[src/rtl/alu_arbiter.sv]
// Round-robin arbiter/sequencer sharing one combinational ALU between two requesters.
// Define ALU_ARB_FUSED_EN to add the two-pass saturated abs-diff opcode 'h31.
module alu_arbiter (
   input  logic        i_clk,
   input  logic        i_reset,
   input  logic        i_req0_valid,
   output logic        o_req0_ready,
   input  logic [5:0]  i_req0_ctrl,
   input  logic [31:0] i_req0_a,
   input  logic [31:0] i_req0_b,
   input  logic        i_req1_valid,
   output logic        o_req1_ready,
   input  logic [5:0]  i_req1_ctrl,
   input  logic [31:0] i_req1_a,
   input  logic [31:0] i_req1_b,
   output logic        o_resp0_valid,
   input  logic        i_resp0_ready,
   output logic [31:0] o_resp0_r,
   output logic [31:0] o_resp0_r2,
   output logic        o_resp0_z,
   output logic        o_resp1_valid,
   input  logic        i_resp1_ready,
   output logic [31:0] o_resp1_r,
   output logic [31:0] o_resp1_r2,
   output logic        o_resp1_z,
   output logic [5:0]  o_alu_ctrl,
   output logic [31:0] o_alu_a,
   output logic [31:0] o_alu_b,
   input  logic [31:0] i_alu_r,
   input  logic [31:0] i_alu_r2,
   input  logic        i_alu_z
);

`ifdef ALU_ARB_FUSED_EN
   typedef enum logic [1:0] {ST_IDLE = 2'd0, ST_EXEC = 2'd1, ST_EXEC2 = 2'd2, ST_HOLD = 2'd3} state_t;
   localparam logic [5:0] OP_FUSED   = 6'h31;
   localparam logic [5:0] OP_SATDIFF = 6'h30;
`else
   typedef enum logic [1:0] {ST_IDLE = 2'd0, ST_EXEC = 2'd1, ST_HOLD = 2'd3} state_t;
`endif

   state_t      r_state;
   state_t      w_state_next;
   logic        r_last_grant;
   logic        r_owner;
   logic [5:0]  r_alu_ctrl;
   logic [31:0] r_alu_a;
   logic [31:0] r_alu_b;
   logic        r_resp0_valid, r_resp1_valid;
   logic [31:0] r_resp0_r, r_resp0_r2, r_resp1_r, r_resp1_r2;
   logic        r_resp0_z, r_resp1_z;
`ifdef ALU_ARB_FUSED_EN
   logic        r_fused;
   logic [31:0] r_temp;
`endif

   logic        w_grant0, w_grant1, w_issue, w_owner_ready, w_capture;
   logic [5:0]  w_sel_ctrl;
   logic [31:0] w_sel_a, w_sel_b;
   logic [31:0] w_cap_r, w_cap_r2;
   logic        w_cap_z;

   // On a tie the requester that was not served last wins.
   assign w_grant0   = i_req0_valid && (!i_req1_valid || r_last_grant);
   assign w_grant1   = i_req1_valid && (!i_req0_valid || !r_last_grant);
   assign w_issue    = (r_state == ST_IDLE) && !i_reset && (w_grant0 || w_grant1);
   assign w_sel_ctrl = w_grant1 ? i_req1_ctrl : i_req0_ctrl;
   assign w_sel_a    = w_grant1 ? i_req1_a    : i_req0_a;
   assign w_sel_b    = w_grant1 ? i_req1_b    : i_req0_b;
   assign w_owner_ready = r_owner ? i_resp1_ready : i_resp0_ready;

`ifdef ALU_ARB_FUSED_EN
   assign w_capture = ((r_state == ST_EXEC) && !r_fused) || (r_state == ST_EXEC2);
`else
   assign w_capture = (r_state == ST_EXEC);
`endif

   always_comb begin
      w_cap_r  = i_alu_r;
      w_cap_r2 = i_alu_r2;
      w_cap_z  = i_alu_z;
`ifdef ALU_ARB_FUSED_EN
      // Second pass: the two one-sided clamped differences are disjoint, so OR merges them.
      if (r_state == ST_EXEC2) begin
         w_cap_r  = r_temp | i_alu_r;
         w_cap_r2 = 32'd0;
         w_cap_z  = ((r_temp | i_alu_r) == 32'd0);
      end
`endif
   end

   always_ff @(posedge i_clk or posedge i_reset) begin
      if (i_reset) r_state <= ST_IDLE;
      else         r_state <= w_state_next;
   end

   always_comb begin
      w_state_next = r_state;
      case (r_state)
         ST_IDLE: if (w_issue) w_state_next = ST_EXEC;
`ifdef ALU_ARB_FUSED_EN
         ST_EXEC:  w_state_next = r_fused ? ST_EXEC2 : ST_HOLD;
         ST_EXEC2: w_state_next = ST_HOLD;
`else
         ST_EXEC:  w_state_next = ST_HOLD;
`endif
         ST_HOLD: if (w_owner_ready) w_state_next = ST_IDLE;
         default: w_state_next = ST_IDLE;
      endcase
   end

   always_comb begin
      o_req0_ready = (r_state == ST_IDLE) && !i_reset && w_grant0;
      o_req1_ready = (r_state == ST_IDLE) && !i_reset && w_grant1;
   end

   always_ff @(posedge i_clk or posedge i_reset) begin
      if (i_reset) begin
         r_last_grant  <= 1'b1;
         r_owner       <= 1'b0;
         r_alu_ctrl    <= 6'd0;
         r_alu_a       <= 32'd0;
         r_alu_b       <= 32'd0;
         r_resp0_valid <= 1'b0;
         r_resp0_r     <= 32'd0;
         r_resp0_r2    <= 32'd0;
         r_resp0_z     <= 1'b0;
         r_resp1_valid <= 1'b0;
         r_resp1_r     <= 32'd0;
         r_resp1_r2    <= 32'd0;
         r_resp1_z     <= 1'b0;
`ifdef ALU_ARB_FUSED_EN
         r_fused       <= 1'b0;
         r_temp        <= 32'd0;
`endif
      end else begin
         if (w_issue) begin
            r_owner    <= w_grant1;
            r_alu_ctrl <= w_sel_ctrl;
            r_alu_a    <= w_sel_a;
            r_alu_b    <= w_sel_b;
`ifdef ALU_ARB_FUSED_EN
            r_fused    <= (w_sel_ctrl == OP_FUSED);
            if (w_sel_ctrl == OP_FUSED) r_alu_ctrl <= OP_SATDIFF;
`endif
         end
`ifdef ALU_ARB_FUSED_EN
         if ((r_state == ST_EXEC) && r_fused) begin
            r_temp  <= i_alu_r;
            r_alu_a <= r_alu_b;
            r_alu_b <= r_alu_a;
         end
`endif
         if (w_capture) begin
            if (r_owner) begin
               r_resp1_valid <= 1'b1;
               r_resp1_r     <= w_cap_r;
               r_resp1_r2    <= w_cap_r2;
               r_resp1_z     <= w_cap_z;
            end else begin
               r_resp0_valid <= 1'b1;
               r_resp0_r     <= w_cap_r;
               r_resp0_r2    <= w_cap_r2;
               r_resp0_z     <= w_cap_z;
            end
         end
         if ((r_state == ST_HOLD) && w_owner_ready) begin
            if (r_owner) r_resp1_valid <= 1'b0;
            else         r_resp0_valid <= 1'b0;
            r_last_grant <= r_owner;
         end
      end
   end

   assign o_alu_ctrl    = r_alu_ctrl;
   assign o_alu_a       = r_alu_a;
   assign o_alu_b       = r_alu_b;
   assign o_resp0_valid = r_resp0_valid;
   assign o_resp0_r     = r_resp0_r;
   assign o_resp0_r2    = r_resp0_r2;
   assign o_resp0_z     = r_resp0_z;
   assign o_resp1_valid = r_resp1_valid;
   assign o_resp1_r     = r_resp1_r;
   assign o_resp1_r2    = r_resp1_r2;
   assign o_resp1_z     = r_resp1_z;

endmodule
[config.mk]
export PLATFORM = ihp-sg13g2
export DESIGN_NAME = alu_arbiter
export DESIGN_NICKNAME = d
export VERILOG_FILES = /design/src/rtl/alu_arbiter.sv
export SDC_FILE = /design/constraint.sdc
export NUM_CORES = 1
export LEC_CHECK = 0
export ABC_AREA = 1
export BUFFER_PORTS_ARGS = -buffer_cell sg13g2_buf_2
export CELL_PAD_IN_SITES_DETAIL_PLACEMENT = 0
export CELL_PAD_IN_SITES_GLOBAL_PLACEMENT = 1
export CORE_ASPECT_RATIO = 0.6
export CORE_UTILIZATION = 38
export CTS_CLUSTER_SIZE = 7
export DETAILED_ROUTE_END_ITERATION = 16
export PLACE_DENSITY = 0.78
export SYNTH_ARGS = -nofsm -noshare
export SYNTH_HDL_FRONTEND = slang
export SYNTH_SLANG_ARGS = --single-unit
[constraint.sdc]
create_clock -name i_clk -period 6 [get_ports i_clk]
set_clock_uncertainty 0.15 [all_clocks]
set_input_delay 1.2 -clock i_clk [delete_from_list [all_inputs] [get_ports i_clk]]
set_output_delay 1.2 -clock i_clk [all_outputs]
set_load 0.01 [all_outputs]
[ihp-sg13g2_excerpts/config.mk]
# Some lines of ihp-sg13g2/config.mk
# The design's config.mk overrides what is set with ?=.
export DONT_USE_CELLS += \
sg13g2_lgcp_1 \
sg13g2_sighold \
sg13g2_slgcp_1 \
sg13g2_dfrbp_2
export IO_PLACER_V ?= Metal2
export IO_PLACER_H ?= Metal3
export MIN_ROUTING_LAYER    ?= Metal2
export MAX_ROUTING_LAYER    ?= Metal5
[ihp-sg13g2_excerpts/tech.lef]
# Some lines of ihp-sg13g2/lef/sg13g2_tech.lef
LAYER Metal1
  TYPE ROUTING ;
  DIRECTION HORIZONTAL ;
  PITCH 0.42 ;
  WIDTH 0.16 ;
END Metal1
LAYER Metal2
  TYPE ROUTING ;
  DIRECTION VERTICAL ;
  PITCH 0.48 ;
  WIDTH 0.20 ;
END Metal2
LAYER Metal3
  TYPE ROUTING ;
  DIRECTION HORIZONTAL ;
  PITCH 0.42 ;
  WIDTH 0.20 ;
END Metal3
LAYER Metal4
  TYPE ROUTING ;
  DIRECTION VERTICAL ;
  PITCH 0.48 ;
  WIDTH 0.20 ;
END Metal4
LAYER Metal5
  TYPE ROUTING ;
  DIRECTION HORIZONTAL ;
  PITCH 0.42 ;
  WIDTH 0.20 ;
END Metal5
# Some lines of ihp-sg13g2/lef/sg13g2_stdcell.lef
SITE CoreSite
  CLASS CORE ;
  SIZE 0.48 BY 3.78 ;
END CoreSite
[ihp-sg13g2_excerpts/setRC.tcl]
# Some lines of ihp-sg13g2/setRC.tcl
# Resistance in kohm and capacitance in pF, per um of wire. Final timing uses extracted values instead.
set_layer_rc -layer Metal2 -resistance 2.53519E-03 -capacitance 1.69121E-04
set_layer_rc -layer Metal3 -resistance 1.54329E-03 -capacitance 1.82832E-04
set_layer_rc -layer Metal4 -resistance 6.31424E-04 -capacitance 1.66454E-04
set_layer_rc -layer Metal5 -resistance 6.84051E-04 -capacitance 8.57431E-05
set_wire_rc -signal -resistance 2.07259E-03 -capacitance 1.73072E-04
set_wire_rc -clock -resistance 2.48603E-03 -capacitance 1.44812E-04
[ihp-sg13g2_excerpts/cells.lib]
/* An excerpt, not the whole library; the values are those that the flow read. Cells: for some kinds
   of gate, the type with the most total area after synthesis of run 1. Some cells of the worst
   setup path after layout of run 1 are included. Delay tables are given for some arcs of that path.
   The other tables are samples, cut to their first index points. Other cells, attributes and tables
   are omitted. */
/* ihp-sg13g2/lib/sg13g2_stdcell_typ_1p20V_25C.lib */
library (sg13g2_stdcell_typ_1p20V_25C) {
  delay_model : table_lookup;
  capacitive_load_unit (1,pf);
  leakage_power_unit : "1pW";
  time_unit : "1ns";
  voltage_unit : "1V";
  nom_temperature : 25;
  nom_voltage : 1.2;
  operating_conditions (sg13g2_stdcell_typ_1p20V_25C) {
    process : 1;
    temperature : 25;
    voltage : 1.2;
  }
  lu_table_template (TIMING_DELAY_7x7ds1) {
    variable_1 : input_net_transition;
    variable_2 : total_output_net_capacitance;
  }
  power_lut_template (passive_POWER_7x1ds1) {
    variable_1 : input_transition_time;
  }
  cell (sg13g2_buf_2) {
    area : 9.072;
    pin (X) {
      direction : "output";
      function : "A";
      timing () {
        related_pin : "A";
        timing_sense : positive_unate;
        timing_type : combinational;
        cell_fall (TIMING_DELAY_7x7ds1) {
          index_1 ("0.0186, 0.0966, 0.174, 0.3294, 0.6408, 1.263, 2.5074");
          index_2 ("0.001, 0.0468, 0.078, 0.1296, 0.216, 0.36, 0.6");
          values ( \
            "0.0610477, 0.122568, 0.157706, 0.215185, 0.311077, 0.470558, 0.736255", \
            "0.0973287, 0.160149, 0.195372, 0.252816, 0.348678, 0.508213, 0.773823", \
            "0.121182, 0.185907, 0.221283, 0.278717, 0.374545, 0.533945, 0.799671", \
            "0.154834, 0.224317, 0.259635, 0.317004, 0.4127, 0.572011, 0.837483", \
            "0.200369, 0.278554, 0.314848, 0.371552, 0.466412, 0.625818, 0.890958", \
            "0.25536, 0.348347, 0.386094, 0.442896, 0.537948, 0.696205, 0.961124", \
            "0.323575, 0.436744, 0.478766, 0.539276, 0.635419, 0.794093, 1.05872" \
          );
        }
      }
    }
    pin (A) {
      direction : "input";
      capacitance : 0.00261926;
      rise_capacitance : 0.002663;
      fall_capacitance : 0.00257552;
    }
  }
  cell (sg13g2_dfrbpq_1) {
    area : 48.9888;
    cell_leakage_power : 510.516;
    pin (Q) {
      direction : "output";
      function : "IQ";
    }
    pin (CLK) {
      direction : "input";
      capacitance : 0.00276968;
      rise_capacitance : 0.00296935;
      fall_capacitance : 0.00253673;
      internal_power () {
        rise_power (passive_POWER_7x1ds1) {
          index_1 ("0.0186, 0.0966, 0.174");
          values ( \
            "0.0110468, 0.0106605, 0.0106869" \
          );
        }
      }
    }
    pin (D) {
      direction : "input";
      capacitance : 0.00141962;
      rise_capacitance : 0.00140953;
      fall_capacitance : 0.00142972;
    }
    pin (RESET_B) {
      direction : "input";
      capacitance : 0.00508666;
      rise_capacitance : 0.00509659;
      fall_capacitance : 0.00507838;
    }
    ff (IQ,IQN) {
      clear : "RESET_B'";
      clocked_on : "CLK";
      next_state : "D";
    }
  }
  cell (sg13g2_inv_2) {
    area : 7.2576;
    pin (Y) {
      direction : "output";
      function : "!(A)";
      timing () {
        related_pin : "A";
        timing_sense : negative_unate;
        timing_type : combinational;
        cell_rise (TIMING_DELAY_7x7ds1) {
          index_1 ("0.0186, 0.0966, 0.174, 0.3294, 0.6408, 1.263, 2.5074");
          index_2 ("0.001, 0.0468, 0.078, 0.1296, 0.216, 0.36, 0.6");
          values ( \
            "0.0178818, 0.0843021, 0.127549, 0.198992, 0.318416, 0.517816, 0.849262", \
            "0.0336635, 0.126716, 0.171697, 0.243441, 0.362913, 0.562381, 0.893961", \
            "0.0413265, 0.160105, 0.210484, 0.285225, 0.40538, 0.604393, 0.936297", \
            "0.0504743, 0.212087, 0.275556, 0.362528, 0.490817, 0.692684, 1.02415", \
            "0.0607632, 0.287058, 0.372857, 0.486796, 0.641531, 0.862875, 1.20346", \
            "0.0707555, 0.383972, 0.507, 0.661913, 0.86813, 1.14253, 1.5285", \
            "0.0768273, 0.504002, 0.678295, 0.903117, 1.18919, 1.56176, 2.05379" \
          );
        }
      }
    }
    pin (A) {
      direction : "input";
      capacitance : 0.00567488;
      rise_capacitance : 0.0057764;
      fall_capacitance : 0.00557335;
    }
  }
  cell (sg13g2_nand2_1) {
    area : 7.2576;
    cell_leakage_power : 81.2456;
    pin (Y) {
      direction : "output";
      function : "!(A*B)";
    }
    pin (A) {
      direction : "input";
      capacitance : 0.00288593;
      rise_capacitance : 0.00292764;
      fall_capacitance : 0.00284422;
    }
    pin (B) {
      direction : "input";
      capacitance : 0.00297812;
      rise_capacitance : 0.00309603;
      fall_capacitance : 0.0028602;
    }
  }
  cell (sg13g2_nand2_2) {
    area : 10.8864;
    pin (Y) {
      direction : "output";
      function : "!(A*B)";
      timing () {
        related_pin : "A";
        timing_sense : negative_unate;
        timing_type : combinational;
        cell_fall (TIMING_DELAY_7x7ds1) {
          index_1 ("0.0186, 0.0966, 0.174, 0.3294, 0.6408, 1.263, 2.5074");
          index_2 ("0.001, 0.0468, 0.078, 0.1296, 0.216, 0.36, 0.6");
          values ( \
            "0.027759, 0.128487, 0.194985, 0.3049, 0.488909, 0.795165, 1.30555", \
            "0.0486642, 0.169885, 0.237191, 0.347275, 0.531201, 0.837848, 1.34838", \
            "0.0604594, 0.205843, 0.277278, 0.388975, 0.572965, 0.879277, 1.39052", \
            "0.0763355, 0.262417, 0.345925, 0.467489, 0.655471, 0.962134, 1.4726", \
            "0.099341, 0.346731, 0.452737, 0.598365, 0.809961, 1.12933, 1.64114", \
            "0.131764, 0.467953, 0.607116, 0.796369, 1.05556, 1.42464, 1.97195", \
            "0.178595, 0.631576, 0.82412, 1.07624, 1.41814, 1.88283, 2.53313" \
          );
        }
      }
    }
    pin (A) {
      direction : "input";
      capacitance : 0.00559162;
      rise_capacitance : 0.00568422;
      fall_capacitance : 0.00549903;
    }
    pin (B) {
      direction : "input";
      capacitance : 0.00571313;
      rise_capacitance : 0.00595231;
      fall_capacitance : 0.00547395;
    }
  }
  cell (sg13g2_o21ai_1) {
    area : 9.072;
    cell_leakage_power : 126.64;
    pin (Y) {
      direction : "output";
      function : "!((A1+A2)*B1)";
    }
    pin (A1) {
      direction : "input";
      capacitance : 0.00337155;
      rise_capacitance : 0.00346418;
      fall_capacitance : 0.00327892;
    }
    pin (A2) {
      direction : "input";
      capacitance : 0.0033406;
      rise_capacitance : 0.00352754;
      fall_capacitance : 0.00315366;
    }
    pin (B1) {
      direction : "input";
      capacitance : 0.00320963;
      rise_capacitance : 0.00329962;
      fall_capacitance : 0.00311964;
    }
  }
}
* Cells and area after synthesis of run 1, for the excerpt's cell types *
cells by type
  cell type         number  total area (um^2)
  dfrbpq_1          206     10091.7
  nand2_1           417     3026.4
  o21ai_1           132     1197.5
  buf_2             33      299.4
  nand2_2           3       32.7
  inv_2             1       7.3
  other types (13)  270     2317.0
  all cells         1062    16971.9

* Slew, load and delay along the final worst setup path of run 1 *
With extracted wires. A load is pins plus wire; the timer also models wire resistance, so a delay can differ from the table's value at that load.

start of the path
  path type = in2out
  arrival at the input port = 1.2000 ns

arcs
  cell type  pins    edges         wire delay to the input (ns)  slew at the input (ns)  fanout  output load (pF)  arc delay (ns)
  buf_2      A to X  fall to fall  0.0000                        0.0001                  1       0.0061            0.0592
  inv_2      A to Y  fall to rise  0.0000                        0.0221                  2       0.0084            0.0295
  nand2_1    A to Y  rise to fall  0.0000                        0.0242                  8       0.0361            0.1786
  nand2_2    A to Y  fall to rise  0.0002                        0.2091                  8       0.0344            0.1408
  nand2_2    A to Y  rise to fall  0.0002                        0.1187                  3       0.0133            0.0865
  inv_1      A to Y  fall to rise  0.0000                        0.0651                  1       0.0032            0.0395
  buf_2      A to X  rise to rise  0.0000                        0.0300                  1       0.0140            0.0814

end of the path
  arrival = 1.8163 ns
  required time = 4.6500 ns
  slack = 2.8337 ns

==> results of run 1 <==
-- routing by layer --
metal | vias to the layer above | wire length (um) | GRT usage, %
Metal5 | - | 0 | 0
Metal4 | 0 | 506 | 0.105
Metal3 | 62 | 18900 | 14.5
Metal2 | 4111 | 26400 | 24.1
Metal1 | 4581 | - | -
-- kinds of logic (layout without fill, tap and decap cells) --
family | after synthesis | count (layout) | synth area share [%]
and+or+nand+nor | 568 | 568 | 26.0
buffers and inverters | 153 | 668 | 7.34
DFF | 206 | 206 | 59.5
AOI/OAI and AO/OA | 135 | 135 | 7.23
-- cell usage after synthesis --
library cell and count:
nand2_1 417, dfrbpq_1 206, nand3_1 140, o21ai_1 132, inv_1 74, buf_2 33
buf_1 31, buf_8 12, nand2_2 3, a21oi_1 2, buf_4 2, nand2b_1 2
nor2b_1 2, a22oi_1 1, and2_1 1, inv_2 1, nor2_1 1, nor3_1 1
nor3_2 1
-- power groups by stage --
stage	registers (uW)	clock network [uW]	logic [uW]
global placement	2990	0	1540
floorplan	3100	0	687
global route	3030	1380	1710
CTS	2990	1330	1560
detailed placement	2990	0	1560
finish	2980	1310	1550
-- path summary, 6_finish.rpt --
kind                                   start  slack (ns)  cells after the start        endpoint
worst max-delay path            i_req0_valid        2.83                      7    o_req1_ready
worst min-delay path            o_resp1_r[5]        0.13                      2    o_resp1_r[5]
worst max register to register    r_state[0]        4.01                     10  o_resp0_r2[12]
worst min register to register  o_resp1_r[5]        0.13                      2    o_resp1_r[5]
max in group asynchronous            i_reset        3.52                      6   o_resp1_r2[4]
min in group asynchronous            i_reset        1.22                      2     o_alu_a[28]
-- area by class of cell --
| cell class | instances | area (um^2) | share of cell area (%) |
|---|---|---|---|
| Multi-Input combinational cell | 703 | 5630 | 25.0 |
| Timing Repair Buffer | 551 | 4750 | 21.1 |
| Sequential cell | 206 | 10100 | 44.7 |
| Inverter | 75 | 410 | 1.82 |
| Clock buffer | 41 | 1660 | 7.37 |
| Clock inverter | 1 | 10.9 | 0.0483 |
-- flip-flops by register name (all words and copies together), names as in the netlist --
signal / flops
o_alu_a: 32
o_alu_b: 32
o_alu_ctrl: 6
o_resp0_r: 32
o_resp0_r2: 32
o_resp0_valid: 1
o_resp0_z: 1
o_resp1_r: 32
o_resp1_r2: 32
o_resp1_valid: 1
o_resp1_z: 1
r_last_grant: 1
r_owner: 1
r_state: 2
-- tightest hold or removal path, delay by kind of cell (launching register included) --
family             cells  cell delay, ns
AOI/OAI and AO/OA      1            0.04
and+or+nand+nor        1            0.04
DFF                    1            0.17
-- through the flow --
stage          total power [uW]  hold WS, ns
5_1_grt                    6130        0.149
6_report                   5840        0.135
3_5_place_dp               4550        0.132
2_1_floorplan              3780        0.138
4_1_cts                    5880        0.139
3_3_place_gp               4530        0.127
==> flow_summary.toml, run 1 <==
[cts]
cts_tree = "done"
cts_made_buffers = 39
clock_latency_ns = 0.28
ctsResizeCount = 0
path_clk_slew_ns = 0.02
clockRootBuffer = "buf_8"
postCtsSetupBuffers = 0
clock-sinks = 206
postCtsHoldBufs = 0
cts_max_path_buffers = 3
h-tree-depth = 3

[layout]
n_antenna_cell = 0
final_nets = 1787
final_area_um2 = 22600
stdcell_count = 1577
area_growth_pct = 32.9
layout_common_cells = "417 x nand2_1, 414 x buf_2, 206 x dfrbpq_1, 140 x nand3_1, 137 x buf_1"
postLayoutCoreUtil_pct = 52.2
layout-drive-gt1-share_pct = 29.2
layout_commonest_cell = "nand2_1"
nFillCells = 2511

[grt]
grt_max_degree = 9
antenna_found_initial = 0
grt_pass1_vias = 9232
grt_overflow = 0
grt_pass1_wl_um = 67500
grt_usage_pct = 9.44

[setup_path]
path_class = "in -> out"
path_buf_inv = 4
crit_chain = "buf_2, inv_2, nand2_1, nand2_2, nand2_2, inv_1, buf_2"
cp-end-kind = "primary output"
crit_arrival_ns = 1.82
path_max_fanout = 8
slowest_stage = "nand2_1"
slowest_delay_ns = 0.18
path_delay_family = "simple AND/OR/NAND/NOR gates"
start_kind = "input port"
cp_data_required_time_ns = 4.65

[pwr]
switchingPower_uw = 1550
p_leak_uw = 1.44
power_density_nw_per_um2 = 259
p_clk_share_pct = 22.5
irDropWorstVdd_v = 0.00625
seq_power_share_pct = 51.1
swShare_pct = 26.5
combPwrFrac_pct = 26.5
p_int_uw = 4290

[place]
routabilityCongestion = 0.537
dp.cells = 1535
detailed_place.area_um2 = 20900
pre_cts_slack_ns = 2.82
dp_hpwl_um = 37700
port_buffers = 414

[drt]
drt_iter0_markers = 377
drtAntennaViolNets = 0
drt-pass1-iter-count = 4
vias = 8754
totalWireLength_um = 45800
wl_per_cell_um = 29.0
drcViolationCount = 0
viasPerCell = 5.55

[sta]
max_slew_margin_pct = 89.2
layout_setup_ws_ns = 2.83
rsz0062_at_grt = "false"
tightest_slew_ns = 0.271
hold_viol_final = 0
fin_tns_setup_ns = 0
finalCritPeriodShare_pct = 52.8
fmax_ghz = 0.316
finalCriticalPeriod_ns = 3.17
drv_fanout = 0
slew_violations = 0
final-setup-viol-count = 0

[die]
ios = 415
n_tap_cell = 0
rows = 42
start_util_pct = 39.3
core_um2 = 43200
die_w_um = 308
design.die.area_um2 = 61200
die_h_um = 199

[synthesis]
synthCells = 1062
synthDistinctLibCells = 19
synth_top_area_share_pct = 59.5
yosysWarnings = 1
syn_area_per_cell_um2 = 16.0
syn_nets = 1273
netlist_area_um2 = 17000
synth_top_area_cell = "dfrbpq_1"
yosysSeqAreaShare_pct = 59.5
synth-seq-cells = 206
synth_area_leaders = "dfrbpq_1 59%, nand2_1 18%, nand3_1 7.5%"

[status]
status = "finished clean"

[min_path]
min_path_type = "reg -> reg"

[job]
cap_viol_max_count = 0
Power figures use the tool's default switching activity.
==> run 2, diff against run 1 <==
==> config.mk (replaced) <==
export PLATFORM = ihp-sg13g2
export DESIGN_NAME = alu_arbiter
export DESIGN_NICKNAME = d
export VERILOG_FILES = /design/src/rtl/alu_arbiter.sv
export SDC_FILE = /design/constraint.sdc
export NUM_CORES = 1
export LEC_CHECK = 0
export ABC_AREA = 0
export BUFFER_PORTS_ARGS = -buffer_cell sg13g2_buf_2
export CELL_PAD_IN_SITES_DETAIL_PLACEMENT = 0
export CELL_PAD_IN_SITES_GLOBAL_PLACEMENT = 1
export CORE_ASPECT_RATIO = 0.6
export CORE_UTILIZATION = 35
export CTS_CLUSTER_SIZE = 7
export DETAILED_ROUTE_END_ITERATION = 16
export PLACE_DENSITY = 0.74
export SYNTH_ARGS = -nofsm -noshare
export SYNTH_HDL_FRONTEND = slang
export SYNTH_SLANG_ARGS = --single-unit
==> constraint.sdc (replaced) <==
create_clock -name i_clk -period 2.85 [get_ports i_clk]
set_clock_uncertainty 0.15 [all_clocks]
set_input_delay 0.57 -clock i_clk [delete_from_list [all_inputs] [get_ports i_clk]]
set_output_delay 0.57 -clock i_clk [all_outputs]
set_load 0.01 [all_outputs]
==> flow_summary.toml, run 2 <==
[drt]
drt_iter0_markers = 267
drcViolationCount = 0
wl_metal2_um = 23000
wl_per_cell_um = 34.5
drt-pass1-iter-count = 6
wl_metal3_um = 19000
vias = 7117
viasPerCell = 5.81
totalWireLength_um = 42200
drtAntennaViolNets = 0
wl_metal4_um = 189

[cts]
postCtsSetupBuffers = 0
h-tree-depth = 3
path_clk_slew_ns = 0.02
clockRootBuffer = "buf_8"
ctsResizeCount = 0
postCtsHoldBufs = 0
cts_max_path_buffers = 3
clock-sinks = 206
cts_tree = "done"
clock_latency_ns = 0.29
cts_made_buffers = 39

[layout]
area_growth_pct = 35.8
nFillCells = 2599
multi_input_comb_area_um2 = 4910
final_nets = 1434
postLayoutCoreUtil_pct = 48.5
layout_common_cells = "419 x buf_2, 206 x dfrbpq_1, 131 x mux2_1, 113 x buf_1, 74 x o21ai_1"
n_antenna_cell = 0
seq_area_um2 = 10100
layout-drive-gt1-share_pct = 38.2
layout_commonest_cell = "buf_2"
stdcell_count = 1224

[pwr]
power_density_nw_per_um2 = 566
swShare_pct = 23.6
p_int_uw = 9410
p_clk_share_pct = 22.4
p_leak_uw = 1.60
seq_power_share_pct = 51.0
irDropWorstVdd_v = 0.00727
combPwrFrac_pct = 26.6
switchingPower_uw = 2900

[setup_path]
crit_arrival_ns = 1.20
cp_data_required_time_ns = 2.13
cp-end-kind = "primary output"
crit_path_start = "i_req0_valid"
r2r_start = "r_state[0]"
rrSetupSlack_ns = 1.14
path_class = "in -> out"
start_kind = "input port"
path_max_fanout = 6

[synthesis]
synthMuxAreaShare_pct = 14.8
synth_simple_gate_area_share_pct = 6.72
syn_nets = 916
synth_comb_area_leader = "multiplexers"
synth_top_area_share_pct = 62.9
synth_top_area_cell = "dfrbpq_1"
synthCells = 705
yosysSeqAreaShare_pct = 62.9
yosys-top-cells-count = "206 x dfrbpq_1, 131 x mux2_1, 74 x inv_1, 74 x o21ai_1, 71 x nand3b_1"
yosysWarnings = 1
synth_ff_type = "dfrbpq_1"
synthDistinctLibCells = 20
netlist_area_um2 = 16000
yosysMostFrequentCell = "dfrbpq_1"
syn_area_per_cell_um2 = 22.7
synth_compound_gate_area_share_pct = 9.04
synth-seq-cells = 206
synth_area_leaders = "dfrbpq_1 63%, mux2_1 15%, nand3b_1 5.6%"
synthXorXnorAreaFrac_pct = 0

[place]
pre_cts_slack_ns = 0.746
routabilityCongestion = 0.586
port_buffers = 414
dp.cells = 1182
dp_hpwl_um = 34800

[sta]
tightest_slew_ns = 0.513
hold_viol_final = 0
finalCriticalPeriod_ns = 1.92
layout_setup_ws_ns = 0.927
drv_fanout = 0
rsz0062_at_grt = "false"
final-setup-viol-count = 0
max_slew_margin_pct = 79.6
finalCritPeriodShare_pct = 67.5
fmax_ghz = 0.520
hold_ws_ns = 0.137
fin_tns_setup_ns = 0
slew_violations = 0

[grt]
grt_overflow = 0
grt_usage_pct = 8.54
grt_pass1_vias = 8089
grt_pass1_wl_um = 61300
grt_max_degree = 9
antenna_found_initial = 0

[die]
rows = 43
die_w_um = 311
die_h_um = 201
n_tap_cell = 0
ios = 415
core_um2 = 44900
design.die.area_um2 = 62500
start_util_pct = 35.7

[min_path]
min_path_type = "reg -> reg"
holdCritStartpoint = "o_alu_b[0]"

[job]
cap_viol_max_count = 0

[status]
status = "finished clean"
==> run 2: through the flow <==
| step | instance area, um^2 | total power [uW] |
|---|---|---|
| after floorplan | 16000 | 8020 |
| after global placement | 20100 | 9600 |
| after detailed placement | 20100 | 9630 |
| after CTS | 21800 | 12400 |
| after global routing | 21800 | 12800 |
| final | 21800 | 12300 |
==> run 2: power by group through the flow <==
stage	Clock [uW]	Combinational, uW	Sequential [uW]
4_1_cts	2800	3330	6300
6_report	2760	3280	6280
3_3_place_gp	0	3300	6300
3_5_place_dp	0	3330	6300
2_1_floorplan	0	1540	6480
5_1_grt	2900	3550	6400
==> run 2: cell families (layout without fill, tap and decap cells) <==
group           Yosys count  after routing
simple gates             90             90
compound gates          146            146
mux                     131            131
flops                   206            206
buf+inv                 132            651
==> run 2: metal layers <==
layer / share of wire [%] / global-route usage (%)
Metal5: 0 / 0
Metal4: 0.45 / 0
Metal3: 45 / 14.3
Metal2: 55 / 20.6
==> run 2: layout make-up <==
| class | instances | share of cell area, % |
|---|---|---|
| Clock buffer | 41 | 7.64 |
| Clock inverter | 1 | 0.0500 |
| Timing Repair Buffer | 535 | 21.6 |
| Sequential cell | 206 | 46.4 |
| Inverter | 74 | 1.86 |
| Multi-Input combinational cell | 367 | 22.5 |
==> run 2: critical path, stage by stage <==
cell and delay [ns]:
buf_2 0.06, inv_1 0.03, o21ai_1 0.18, nor4_1 0.21, buf_2 0.15
==> run 2: path summary, 6_finish.rpt <==
check                          endpoint  cells after the start
setup / recovery           o_req1_ready                      5
hold / removal               o_alu_b[0]                      2
setup reg to reg           o_resp0_r[6]                      5
hold reg to reg              o_alu_b[0]                      2
max in group asynchronous  o_resp0_r[0]                      6
min in group asynchronous   o_alu_a[29]                      2
